<file path="config.mk">
export PLATFORM = asap7
export DESIGN_NAME = io_ring_pwr_seq
export DESIGN_NICKNAME = d
export VERILOG_FILES = /design/src/rtl/io_ring_pkg.sv /design/src/rtl/io_ring_seq_cnt.sv /design/src/rtl/io_ring_pwr_seq.sv
export SDC_FILE = /design/constraint.sdc
export NUM_CORES = 1
export LEC_CHECK = 0
export BUFFER_PORTS_ARGS = -buffer_cell BUFx4_ASAP7_75t_R
export CORE_MARGIN = 3
export CORE_UTILIZATION = 45
export CORNER = TC
export DETAILED_ROUTE_END_ITERATION = 8
export PLACE_DENSITY = 0.74
export SYNTH_ARGS = -nofsm -noshare
export SYNTH_HDL_FRONTEND = slang
export SYNTH_SLANG_ARGS = --single-unit
</file>
<file path="constraint.sdc">
# times in ps, capacitances in fF
create_clock -name clk -period 1480 [get_ports clk]
set_input_delay 222 -clock clk [delete_from_list [all_inputs] [get_ports clk]]
set_output_delay 222 -clock clk [all_outputs]
set_load 2 [all_outputs]
</file>
<file path="src/rtl/io_ring_pkg.sv">
// Shared types for the IO pad ring power sequencer.
// Holds the sequencer state encoding and the nominal settle count.
package io_ring_pkg;

  typedef enum logic [3:0] {
    OFF,
    UP_EN,
    UP_WAIT,
    UP_SETTLE,
    RELEASE,
    ON,
    DN_HOLD,
    DN_DIS,
    DN_SETTLE,
    FAULT
  } ring_state_e;

  localparam int unsigned DEFAULT_SETTLE = 3;

endpackage

</file>
<file path="src/rtl/io_ring_seq_cnt.sv">
// Loadable saturating up/down counter with a zero flag.
// One instance serves both the power-good timeout and the settle delays.
module io_ring_seq_cnt #(
  parameter int CNT_W = 16
) (
  input  logic             clk,
  input  logic             rst,
  input  logic             clr,
  input  logic             load,
  input  logic [CNT_W-1:0] load_val,
  input  logic             inc,
  input  logic             dec,
  output logic [CNT_W-1:0] cnt,
  output logic             zero
);

  // Both directions saturate so a long wait can never wrap into a false match
  always_ff @(posedge clk) begin
    if (rst || clr) begin
      cnt <= '0;
    end else if (load) begin
      cnt <= load_val;
    end else if (inc && (cnt != '1)) begin
      cnt <= cnt + CNT_W'(1);
    end else if (dec && (cnt != '0)) begin
      cnt <= cnt - CNT_W'(1);
    end
  end

  assign zero = (cnt == '0);

endmodule

</file>
<file path="src/rtl/io_ring_pwr_seq.sv">
// IO pad ring supply sequencer: ordered segment enable with power-good wait,
// settle delay, retention/OE release, ordered power-down and timeout fault.
module io_ring_pwr_seq
  import io_ring_pkg::*;
#(
  parameter int NSEG  = 4,
  parameter int CNT_W = 16,
  parameter int SEG_W = (NSEG > 1) ? $clog2(NSEG) : 1
) (
  input  logic             clk,
  input  logic             rst,
  input  logic             pwr_up_req,
  input  logic             pwr_dn_req,
  input  logic [CNT_W-1:0] settle_cycles,
  input  logic [CNT_W-1:0] timeout_cycles,
  input  logic [NSEG-1:0]  seg_pgood,
  output logic [NSEG-1:0]  seg_en,
  output logic             pad_retention,
  output logic             pad_oe_rel,
  output logic             ready,
  output logic             busy,
  output logic             err,
  output logic [SEG_W-1:0] err_seg
);

  ring_state_e      state_q, state_d;
  logic [SEG_W-1:0] idx_q, idx_d;
  logic [NSEG-1:0]  seg_en_d;
  logic             ret_d, oe_d, ready_d, busy_d, err_d;
  logic [SEG_W-1:0] err_seg_d;

  logic             cnt_clr, cnt_load, cnt_inc, cnt_dec, cnt_zero;
  logic [CNT_W-1:0] cnt;
  logic             timeout_hit, last_seg, abort;

  function automatic logic [SEG_W-1:0] top_enabled(input logic [NSEG-1:0] en);
    logic [SEG_W-1:0] r;
    r = '0;
    for (int i = 0; i < NSEG; i++) begin
      if (en[i]) r = SEG_W'(i);
    end
    return r;
  endfunction

  io_ring_seq_cnt #(.CNT_W(CNT_W)) u_cnt (
    .clk      (clk),
    .rst      (rst),
    .clr      (cnt_clr),
    .load     (cnt_load),
    .load_val (settle_cycles),
    .inc      (cnt_inc),
    .dec      (cnt_dec),
    .cnt      (cnt),
    .zero     (cnt_zero)
  );

  assign timeout_hit = (timeout_cycles != '0) && (cnt == timeout_cycles - CNT_W'(1));
  assign last_seg    = (idx_q == SEG_W'(NSEG - 1));
  assign abort       = pwr_dn_req && (state_q inside {UP_EN, UP_WAIT, UP_SETTLE, RELEASE, ON});

  // Every output is computed for the cycle after the transition and registered
  always_comb begin
    state_d   = state_q;
    idx_d     = idx_q;
    seg_en_d  = seg_en;
    ret_d     = pad_retention;
    oe_d      = pad_oe_rel;
    ready_d   = ready;
    err_d     = err;
    err_seg_d = err_seg;
    cnt_clr   = 1'b0;
    cnt_load  = 1'b0;
    cnt_inc   = 1'b0;
    cnt_dec   = 1'b0;

    if (abort) begin
      state_d = DN_HOLD;
      oe_d    = 1'b0;
      ready_d = 1'b0;
    end else begin
      case (state_q)
        OFF: begin
          if (pwr_up_req && !pwr_dn_req) begin
            idx_d   = '0;
            state_d = UP_EN;
          end
        end
        UP_EN: begin
          seg_en_d[idx_q] = 1'b1;
          cnt_clr         = 1'b1;
          state_d         = UP_WAIT;
        end
        UP_WAIT: begin
          if (seg_pgood[idx_q]) begin
            cnt_load = 1'b1;
            state_d  = UP_SETTLE;
          end else if (timeout_hit) begin
            seg_en_d  = '0;
            ret_d     = 1'b1;
            oe_d      = 1'b0;
            ready_d   = 1'b0;
            err_d     = 1'b1;
            err_seg_d = idx_q;
            state_d   = FAULT;
          end else begin
            cnt_inc = 1'b1;
          end
        end
        UP_SETTLE: begin
          if (!cnt_zero) begin
            cnt_dec = 1'b1;
          end else if (last_seg) begin
            ret_d   = 1'b0;
            state_d = RELEASE;
          end else begin
            idx_d   = idx_q + SEG_W'(1);
            state_d = UP_EN;
          end
        end
        RELEASE: begin
          oe_d    = 1'b1;
          ready_d = 1'b1;
          state_d = ON;
        end
        ON: begin
          state_d = ON;
        end
        // Retention is re-applied one cycle after OE is withdrawn
        DN_HOLD: begin
          ret_d   = 1'b1;
          idx_d   = top_enabled(seg_en);
          state_d = DN_DIS;
        end
        DN_DIS: begin
          seg_en_d[idx_q] = 1'b0;
          cnt_load        = 1'b1;
          state_d         = DN_SETTLE;
        end
        DN_SETTLE: begin
          if (!cnt_zero) begin
            cnt_dec = 1'b1;
          end else if (|seg_en) begin
            idx_d   = top_enabled(seg_en);
            state_d = DN_DIS;
          end else begin
            state_d = OFF;
          end
        end
        FAULT: begin
          state_d = FAULT;
        end
        default: begin
          state_d = OFF;
        end
      endcase
    end

    busy_d = !(state_d inside {OFF, ON, FAULT});
  end

  always_ff @(posedge clk) begin
    if (rst) begin
      state_q       <= OFF;
      idx_q         <= '0;
      seg_en        <= '0;
      pad_retention <= 1'b1;
      pad_oe_rel    <= 1'b0;
      ready         <= 1'b0;
      busy          <= 1'b0;
      err           <= 1'b0;
      err_seg       <= '0;
    end else begin
      state_q       <= state_d;
      idx_q         <= idx_d;
      seg_en        <= seg_en_d;
      pad_retention <= ret_d;
      pad_oe_rel    <= oe_d;
      ready         <= ready_d;
      busy          <= busy_d;
      err           <= err_d;
      err_seg       <= err_seg_d;
    end
  end

endmodule

</file>
==> results of run 1 <==
==> cell usage in the layout (no fill, tap or decap), types with 17 or more instances in the layout <==
master,n
OR4x1,20
INVx1,40
AO21x1,29
OA21x2,19
DFFHQNx1,32
AND3x1,25
XNOR2x2,19
BUFx4,50
OA211x2,22
NAND2x1,28
AND4x1,17
OR3x1,22
NOR2x1,17
AND2x2,20
==> cell type report <==
type	instances	area, µm²	area share
multi-input combinational	333	36.44	0.6516
tap	76	2.216	0.03963
sequential	32	9.331	0.1669
clock buffer	8	0.9914	0.01773
timing repair buffer	50	5.103	0.09126
inverter	41	1.837	0.03286
==> registers in the layout (all words and copies together) (netlist names) <==
register       flops
busy               1
err                1
err_seg            2
idx_q              2
pad_retention      1
ready              1
seg_en             4
state_q            4
u_cnt.cnt         16
==> stage by stage <==
stage                     power (µW)  std cells    util  cell area (µm²)
after global routing           299.3        540  0.5175            55.91
after global placement         264.1        532  0.5084            54.92
after floorplan                252.0        441       -            50.36
final                          288.1        540  0.5175            55.91
after detailed placement       266.0        532  0.5084            54.92
after CTS                      287.2        540  0.5175            55.91
==> logic make-up (layout without fill, tap and decap cells) <==
| kind of cell | count (synthesis) | in the layout | share of synthesized area |
|---|---|---|---|
| DFF | 32 | 32 | 0.1853 |
| buffers and inverters | 76 | 99 | 0.09120 |
| adders and majority gates | 1 | 1 | 0.004053 |
| AOI/OAI and AO/OA | 117 | 117 | 0.2678 |
| and+or+nand+nor | 182 | 182 | 0.3457 |
| xor gates and xnor gates | 33 | 33 | 0.1060 |
==> final timing paths <==
path | end | slack (ps)
min reg2reg | err | 53
max reg2reg | u_cnt.cnt[14] | 839
max | u_cnt.cnt[14] | 700
min | err | 53
==> worst register-to-register path: stages, from the launching register on <==
cell and delay [ps]:
DFFHQNx1 102, XNOR2x2 57, XNOR2x2 32, NOR3x1 14
OA211x2 34, NAND3x1 21, OA21x2 51, INVx4 40
FAx1 74, AND5x1 56, AND4x1 38, AND4x1 37
NAND3x1 15, AND4x1 26, AO21x1 22, OA21x2 23
==> power by group through the flow <==
stage	combinational, µW	clock [µW]	sequential, µW
global route	212	22.3	65.3
global placement	199	0	65.0
floorplan	204	0	47.7
finish	203	21.6	63.9
CTS	202	21.8	63.7
detailed placement	201	0	65.1
==> layer usage <==
| metal | up-vias | GRT usage | part of all wire |
|---|---|---|---|
| M1 | 1643 | - | - |
| M2 | 2195 | 0.1193 | 0.39 |
| M3 | 288 | 0.09126 | 0.45 |
| M4 | 39 | 0.01633 | 0.11 |
| M5 | 0 | 0.01842 | 0.054 |
| M6 | 0 | 0 | 0 |
| M7 | - | 0 | 0 |
==> results.sh, run 1 <==
export IMPL_status="finished clean"
export IMPL_fin_crit_ps=780.2
export IMPL_ys_types=41
export IMPL_yosys_top_cells_count="INVx1 (40), DFFHQNx1 (32), BUFx2 (31), AO21x1 (29), NAND2x1 (28)"
export IMPL_critPathArrivalTime_ps=832
export IMPL_cp_depth=16
export IMPL_required_ps=1532
export IMPL_synth_top_area_cell="DFFHQNx1"
export IMPL_hold_buffers=0
export IMPL_avgSynthCellArea_um2=0.1142
export IMPL_fmax_mhz=1282
export IMPL_syn_inst=441
export IMPL_p_leak_uw=0.04931
export IMPL_yosys_register_bits=32
export IMPL_hp_class="reg -> reg"
export IMPL_whs_ps=52.94
export IMPL_synth_most_common_cell="INVx1"
export IMPL_worstReg2RegStart="u_cnt.cnt[11]"
export IMPL_end_kind="register"
export IMPL_worstSetupPathType="in -> reg"
export IMPL_start_util=0.4661
export IMPL_yosys_warnings=1
export IMPL_die_area_um2=274.8
export IMPL_num_vias=4165
export IMPL_fp_dieH_um=16.58
export IMPL_slowest_delay_ps=68
export IMPL_wl_per_cell_um=2.209
export IMPL_ys_top_cells_by_area="DFFHQNx1 (19%), XNOR2x2 (6.1%), OA211x2 (5.1%)"
export IMPL_crit_buf_inv=2
export IMPL_grt_pass1_vias=3716
export IMPL_grt_usage=0.05045
export IMPL_drive_gt1_frac=0.3621
export IMPL_slew_headroom=0.4155
export IMPL_maxCapViolations=0
export IMPL_rr_worst_depth=15
export IMPL_rsz0062_at_grt="false"
export IMPL_grt_max_degree=26
export IMPL_clock_skew_ps=5.314
export IMPL_finalSetupViolCount=0
export IMPL_hp_start="err"
export IMPL_drt_total_wl_um=1193
export IMPL_nFillCells=576
export IMPL_netlist_area_um2=50.36
export IMPL_wl_m4_um=130
export IMPL_hold_viol_final=0
export IMPL_port_buffers=50
export IMPL_cts_buffer_depth=2
export IMPL_io_pins=51
export IMPL_crit_family="simple AND/OR/NAND/NOR gates"
export IMPL_cts_buffers=5
export IMPL_comb_power_share=0.703
export IMPL_gp_congestion=0.5594
export IMPL_postCtsSetupBuffers=0
export IMPL_synth_top_area_frac=0.1853
export IMPL_tns_ps=0
export IMPL_fin_crit_sh=0.5271
export IMPL_path_common_cell="AND4x1"
export IMPL_clkPwrFrac=0.075
export IMPL_internal_power_uw=162.2
export IMPL_tritoncts="built"
export IMPL_cts_sinks=32
export IMPL_drt_m2_wl_um=462
export IMPL_dpl_worst_slack_ps=651.7
export IMPL_finalWorstSetupSlack_ps=699.8
export IMPL_ir_drop_v=0.001397
export IMPL_placementRows=38
export IMPL_route_detailed_drc=0
export IMPL_worst_pin_slew_ps=187.0
export IMPL_antennaDiodeCount=0
export IMPL_path_cells="BUFx4, OR4x2, OR3x2, OR3x1, OA211x2, NAND3x1, OA21x2, INVx4, FAx1, AND5x1, AND4x1, AND4x1, NAND3x1, AND4x1, AO21x1, OA21x2"
export IMPL_power_density_nw_per_um2=5153
export IMPL_post_cts_resized=0
export IMPL_cts_root_buf="BUFx2"
export IMPL_synth_seq_area_share=0.1853
export IMPL_drtAntennaViolNets=0
export IMPL_seqPwrFrac=0.222
export IMPL_dp_hpwl_um=942.4
export IMPL_crit_path_max_fanout=25
export IMPL_synth_nets=482
export IMPL_wl_m3_um=535
export IMPL_firstDrtPassIters=4
export IMPL_power_switching_uw=125.9
export IMPL_dieWidth_um=16.58
export IMPL_area_delta_synth_final_pct=11.03
export IMPL_fin_nets=504
export IMPL_startpoint="timeout_cycles[1]"
export IMPL_drtIter0Drc=141
export IMPL_grt_pass1_wl_um=1879
export IMPL_core_area_um2=108.0
export IMPL_clk_latency_ps=53
export IMPL_async_flop_share=0
export IMPL_synthFlopType="DFFHQNx1"
export IMPL_via_per_inst=7.713
export IMPL_overflow=0
export IMPL_ctsHtreeMaxLevel=2
export IMPL_worstSetupStartpointType="input port"
export IMPL_clkSlewWorstSetupHoldPaths_ps=34
export IMPL_final_max_slew_viol_count=0
export IMPL_p_sw_frac=0.4368
export IMPL_cp_slowest_cell="FAx1"
export IMPL_holdPathStages=1
(Power assumes the default switching activity.)
==> run 2, diff against run 1 <==
Clock period 1480 ps to 720 ps, I/O delays scaled along.
==> run 2 against run 1 <==
Clock power up 38%; sequential share of layout area about the same; first-iteration DRC count down 26%; largest cell class unchanged; combinational power up 110%; total power up 100%; setup slack worse by 580 ps; final cell count up 0.37%.
==> results.sh, run 2 (same netlist as run 1, synthesis figures left out) <==
export IMPL_multiInputGateArea_um2=36.44
export IMPL_clock_skew_ps=6.116
export IMPL_fin_nets=507
export IMPL_ctsHtreeMaxLevel=2
export IMPL_drt_total_wl_um=1185
export IMPL_placementRows=38
export IMPL_start_util=0.4661
export IMPL_rsz0062_at_grt="false"
export IMPL_top_register="u_cnt.cnt"
export IMPL_nFillCells=578
export IMPL_cts_buffers=5
export IMPL_ir_drop_v=0.003320
export IMPL_grt_pass1_vias=3769
export IMPL_worstSetupPathType="in -> reg"
export IMPL_critPathArrivalTime_ps=648
export IMPL_regArea_um2=9.331
export IMPL_fp_dieH_um=16.58
export IMPL_path_cells="BUFx4, OR4x2, OR3x2, OR3x1, AND3x1, OA33x2, OA21x2, INVx4, FAx1, BUFx3, OR5x1, OR2x2, AO21x1, AND2x2, OR5x1, AND4x1"
export IMPL_port_buffers=50
export IMPL_cts_buffer_depth=2
export IMPL_firstDrtPassIters=4
export IMPL_crit_buf_inv=3
export IMPL_fin_crit_ps=600.9
export IMPL_final_max_slew_viol_count=0
export IMPL_end_kind="register"
export IMPL_path_common_cell="OR5x1"
export IMPL_cp_slowest_cell="OR4x2"
export IMPL_holdPathStages=1
export IMPL_tns_ps=0
export IMPL_wl_per_cell_um=2.186
export IMPL_drive_gt1_frac=0.3648
export IMPL_crit_path_max_fanout=13
export IMPL_grt_pass1_wl_um=1856
export IMPL_grt_usage=0.04947
export IMPL_area_delta_synth_final_pct=10.77
export IMPL_grt_max_degree=25
export IMPL_core_area_um2=108.0
export IMPL_tritoncts="built"
export IMPL_final_common_cell="BUFx4"
export IMPL_hold_viol_final=0
export IMPL_reg_top3="u_cnt.cnt (16), seg_en (4), state_q (4)"
export IMPL_hp_class="reg -> reg"
export IMPL_worst_pin_slew_ps=181.8
export IMPL_hp_start="err"
export IMPL_final_area_um2=55.78
export IMPL_num_vias=4227
export IMPL_postCtsSetupBuffers=0
export IMPL_regToRegSetupSlack_ps=146
export IMPL_maxCapViolations=0
export IMPL_post_cts_resized=0
export IMPL_fin_crit_sh=0.8346
export IMPL_cts_sinks=32
export IMPL_dp_hpwl_um=938.8
export IMPL_status="finished clean"
export IMPL_overflow=0
export IMPL_io_pins=51
export IMPL_largest_reg_flops=16
export IMPL_antennaDiodeCount=0
export IMPL_dieWidth_um=16.58
export IMPL_slowest_delay_ps=60
export IMPL_placed_area_um2=55.19
export IMPL_die_area_um2=274.8
export IMPL_startpoint="timeout_cycles[1]"
export IMPL_worstReg2RegStart="u_cnt.cnt[4]"
export IMPL_final_cell_mix="BUFx4 (50), INVx1 (40), DFFHQNx1 (32)"
export IMPL_rr_worst_depth=14
export IMPL_gp_congestion=0.5755
export IMPL_drtIter0Drc=104
export IMPL_via_per_inst=7.799
export IMPL_power_density_nw_per_um2=10400
export IMPL_clkSlewWorstSetupHoldPaths_ps=29
export IMPL_cts_root_buf="BUFx2"
export IMPL_p_leak_uw=0.04918
export IMPL_clk_latency_ps=53
export IMPL_hold_end="err"
export IMPL_finalSetupViolCount=0
export IMPL_worstSetupStartpointType="input port"
export IMPL_route_detailed_drc=0
export IMPL_drtAntennaViolNets=0
export IMPL_hold_buffers=0
export IMPL_required_ps=767
export IMPL_slew_headroom=0.4320
export IMPL_crit_family="simple AND/OR/NAND/NOR gates"
export IMPL_rr_endpoint="u_cnt.cnt[10]"
export IMPL_fmax_mhz=1664
==> run 2: final cells by class <==
type / count / area share
clock buffers: 7 / 0.01072
repair buffers: 53 / 0.09618
multi-input cells: 333 / 0.6532
well taps: 76 / 0.03973
inverters: 41 / 0.03293
flip-flops and latches: 32 / 0.1673
==> run 2: routing by layer <==
layer | track usage | vias up | routed length [µm]
M2 | 0.1173 | 2269 | 464
M3 | 0.08776 | 267 | 521
M6 | 0 | 0 | 0
M5 | 0.01885 | 0 | 69
M1 | - | 1648 | -
M4 | 0.01717 | 43 | 129
M7 | 0 | - | 0
==> run 2: report_power, final <==
| group | internal (µW) | leakage, µW | switching [µW] |
|---|---|---|---|
| Clock | 12.1 | 0.000614 | 17.8 |
| Combinational | 227 | 0.0415 | 196 |
| Sequential | 85.0 | 0.00709 | 43.1 |
| Total | 324 | 0.0492 | 257 |
==> run 2: metrics by stage <==
| stage | setup WS (ps) | instances | total power (µW) | hold WS, ps | utilization |
|---|---|---|---|---|---|
| after floorplan | 93.38 | 441 | 518.0 | 52.05 | - |
| after global placement | 78.95 | 535 | 546.0 | 53.85 | 0.5108 |
| after detailed placement | 71.57 | 535 | 549.4 | 53.90 | 0.5108 |
| after CTS | 124.3 | 542 | 578.3 | 53.32 | 0.5163 |
| after global routing | 110.2 | 542 | 603.6 | 54.73 | 0.5163 |
| final | 119.1 | 542 | 580.3 | 52.58 | 0.5163 |
==> run 2: worst reg2reg max path, stage by stage, from the launching register on <==
cell      delay [ps]
DFFHQNx1          94
OR5x1             62
OR2x2             34
OR5x1             49
OA21x2            27
OA21x2            38
INVx4             20
FAx1              22
BUFx3             30
OR5x1             52
OR2x2             28
AO21x1            25
AND2x2            24
OR5x1             46
AND4x1            20
==> run 2: worst max-delay path by stage <==
stage | cells after the start | to | slack (ps)
3_3_place_gp | 16 | u_cnt.cnt[10] | 79
5_1_grt | 16 | u_cnt.cnt[10] | 110
4_1_cts | 16 | u_cnt.cnt[10] | 124
3_5_place_dp | 16 | u_cnt.cnt[10] | 72
2_1_floorplan | 16 | u_cnt.cnt[14] | 93
6_report | 16 | u_cnt.cnt[10] | 119
==> run 3, diff against run 2 <==
Settings changed: PLACE_DENSITY 0.74 to 0.77.
Clock period 720 ps to 521 ps, I/O delays scaled along.
==> run 3 against run 2 <==
Clock-buffer cell count up 1; global-route usage up 0.34 points; core utilization up 5.3 points; sequential power up 11%; largest power group unchanged.
==> results.sh, run 3 (same netlist as run 1, synthesis figures left out) <==
export IMPL_status="finished clean"
export IMPL_via_per_inst=7.465
export IMPL_dieWidth_um=16.58
export IMPL_whs_ps=42.59
export IMPL_final_cell_mix="BUFx3 (59), BUFx4 (43), INVx1 (40)"
export IMPL_drive_gt1_frac=0.4351
export IMPL_fin_nets=564
export IMPL_wl_per_cell_um=2.102
export IMPL_start_util=0.4661
export IMPL_nFillCells=569
export IMPL_grt_pass1_wl_um=1989
export IMPL_critPathArrivalTime_ps=567
export IMPL_drtAntennaViolNets=0
export IMPL_route_detailed_drc=0
export IMPL_placementRows=38
export IMPL_finalSetupViolCount=0
export IMPL_fmax_mhz=1937
export IMPL_fin_crit_sh=0.9911
export IMPL_cts_buffer_depth=2
export IMPL_required_ps=572
export IMPL_ir_drop_v=0.004865
export IMPL_core_area_um2=108.0
export IMPL_grt_pass1_vias=4198
export IMPL_area_delta_synth_final_pct=22.21
export IMPL_worstSetupPathType="in -> reg"
export IMPL_port_buffers=50
export IMPL_rsz0062_at_grt="true"
export IMPL_ctsHtreeMaxLevel=2
export IMPL_top_register="u_cnt.cnt"
export IMPL_slew_headroom=0.5387
export IMPL_clock_skew_ps=4.902
export IMPL_num_vias=4479
export IMPL_maxCapViolations=0
export IMPL_grt_usage=0.05286
export IMPL_reg_top3="u_cnt.cnt (16), seg_en (4), state_q (4)"
export IMPL_cts_sinks=32
export IMPL_worstSetupStartpointType="input port"
export IMPL_hold_buffers=0
export IMPL_crit_path_max_fanout=7
export IMPL_cts_root_buf="BUFx2"
export IMPL_fin_crit_ps=516.4
export IMPL_io_pins=51
export IMPL_end_kind="register"
export IMPL_largest_reg_flops=16
export IMPL_overflow=0
export IMPL_antennaDiodeCount=0
export IMPL_p_leak_uw=0.05905
export IMPL_hold_viol_final=0
export IMPL_gp_congestion=0.5684
export IMPL_totalPowerFinal_uw=887.3
export IMPL_final_max_slew_viol_count=0
export IMPL_hp_class="in -> reg"
export IMPL_cts_buffers=5
export IMPL_tritoncts="built"
export IMPL_clk_latency_ps=53
export IMPL_final_common_cell="BUFx3"
export IMPL_drt_total_wl_um=1261
export IMPL_dp_hpwl_um=1033
export IMPL_power_density_nw_per_um2=14420
export IMPL_firstDrtPassIters=4
export IMPL_grt_max_degree=25
export IMPL_drtIter0Drc=135
export IMPL_worst_pin_slew_ps=147.6
export IMPL_die_area_um2=274.8
export IMPL_clkSlewWorstSetupHoldPaths_ps=35
export IMPL_fp_dieH_um=16.58
## run 3: final timing paths
path / cells past startpoint / startpoint / slack (ps) / end
max reg2reg: 14 / u_cnt.cnt[5] / 15 / u_cnt.cnt[10]
max: 16 / timeout_cycles[3] / 5 / u_cnt.cnt[10]
min: 2 / rst / 43 / busy
min reg2reg: 1 / err / 54 / err
## run 3: repair_timing
action / in CTS / in global routing
endpoints found under the setup margin: 0 / 2
setup buffers: 0 / 4
resized for setup: 0 / 12
## run 3: cell type report
cell class / instances / area, µm² / share of cell area
clock buffer: 8 / 0.8894 / 0.01445
inverter: 41 / 1.837 / 0.02985
sequential: 32 / 9.331 / 0.1516
tap: 76 / 2.216 / 0.03601
multi-input combinational: 333 / 36.44 / 0.5920
timing repair buffer: 110 / 10.83 / 0.1760
## run 3: critical path: stages
cell     delay [ps]
BUFx12f          13
OR4x2            56
OR3x2            47
OR3x1            32
AND3x1           17
OA33x2           41
OA21x2           31
INVx4            10
FAx1             20
BUFx3            27
OR5x1            49
OR2x2            27
AO21x1           25
AND2x2           25
OR5x1            46
AND4x1           19
## run 3: per-stage QoR
step	area (µm²)	worst slack (ps)	TNS, ps	cells	util
CTS	60.71	3.885	0	596	0.5619
detailed placement	59.82	-51.66	-192.8	588	0.5537
finish	61.54	4.623	0	600	0.5696
global placement	59.82	-46.33	-169.3	588	0.5537
global route	61.54	-3.148	-3.148	600	0.5696
floorplan	50.39	-72.06	-184.5	441	-
## run 3: power breakdown
group	switching (µW)	internal (µW)	leakage, µW
logic	322	367	0.0509
clock network	27.0	29.2	0.00109
registers	25.0	117	0.00709
total	374	513	0.0590
## run 3: layer usage
| layer | track usage | vias to the layer above | wire length [µm] |
|---|---|---|---|
| M4 | 0.02010 | 47 | 147 |
| M3 | 0.1037 | 326 | 586 |
| M2 | 0.1121 | 2344 | 453 |
| M7 | 0 | - | 0 |
| M5 | 0.02041 | 0 | 74 |
| M6 | 0 | 0 | 0 |
| M1 | - | 1762 | - |
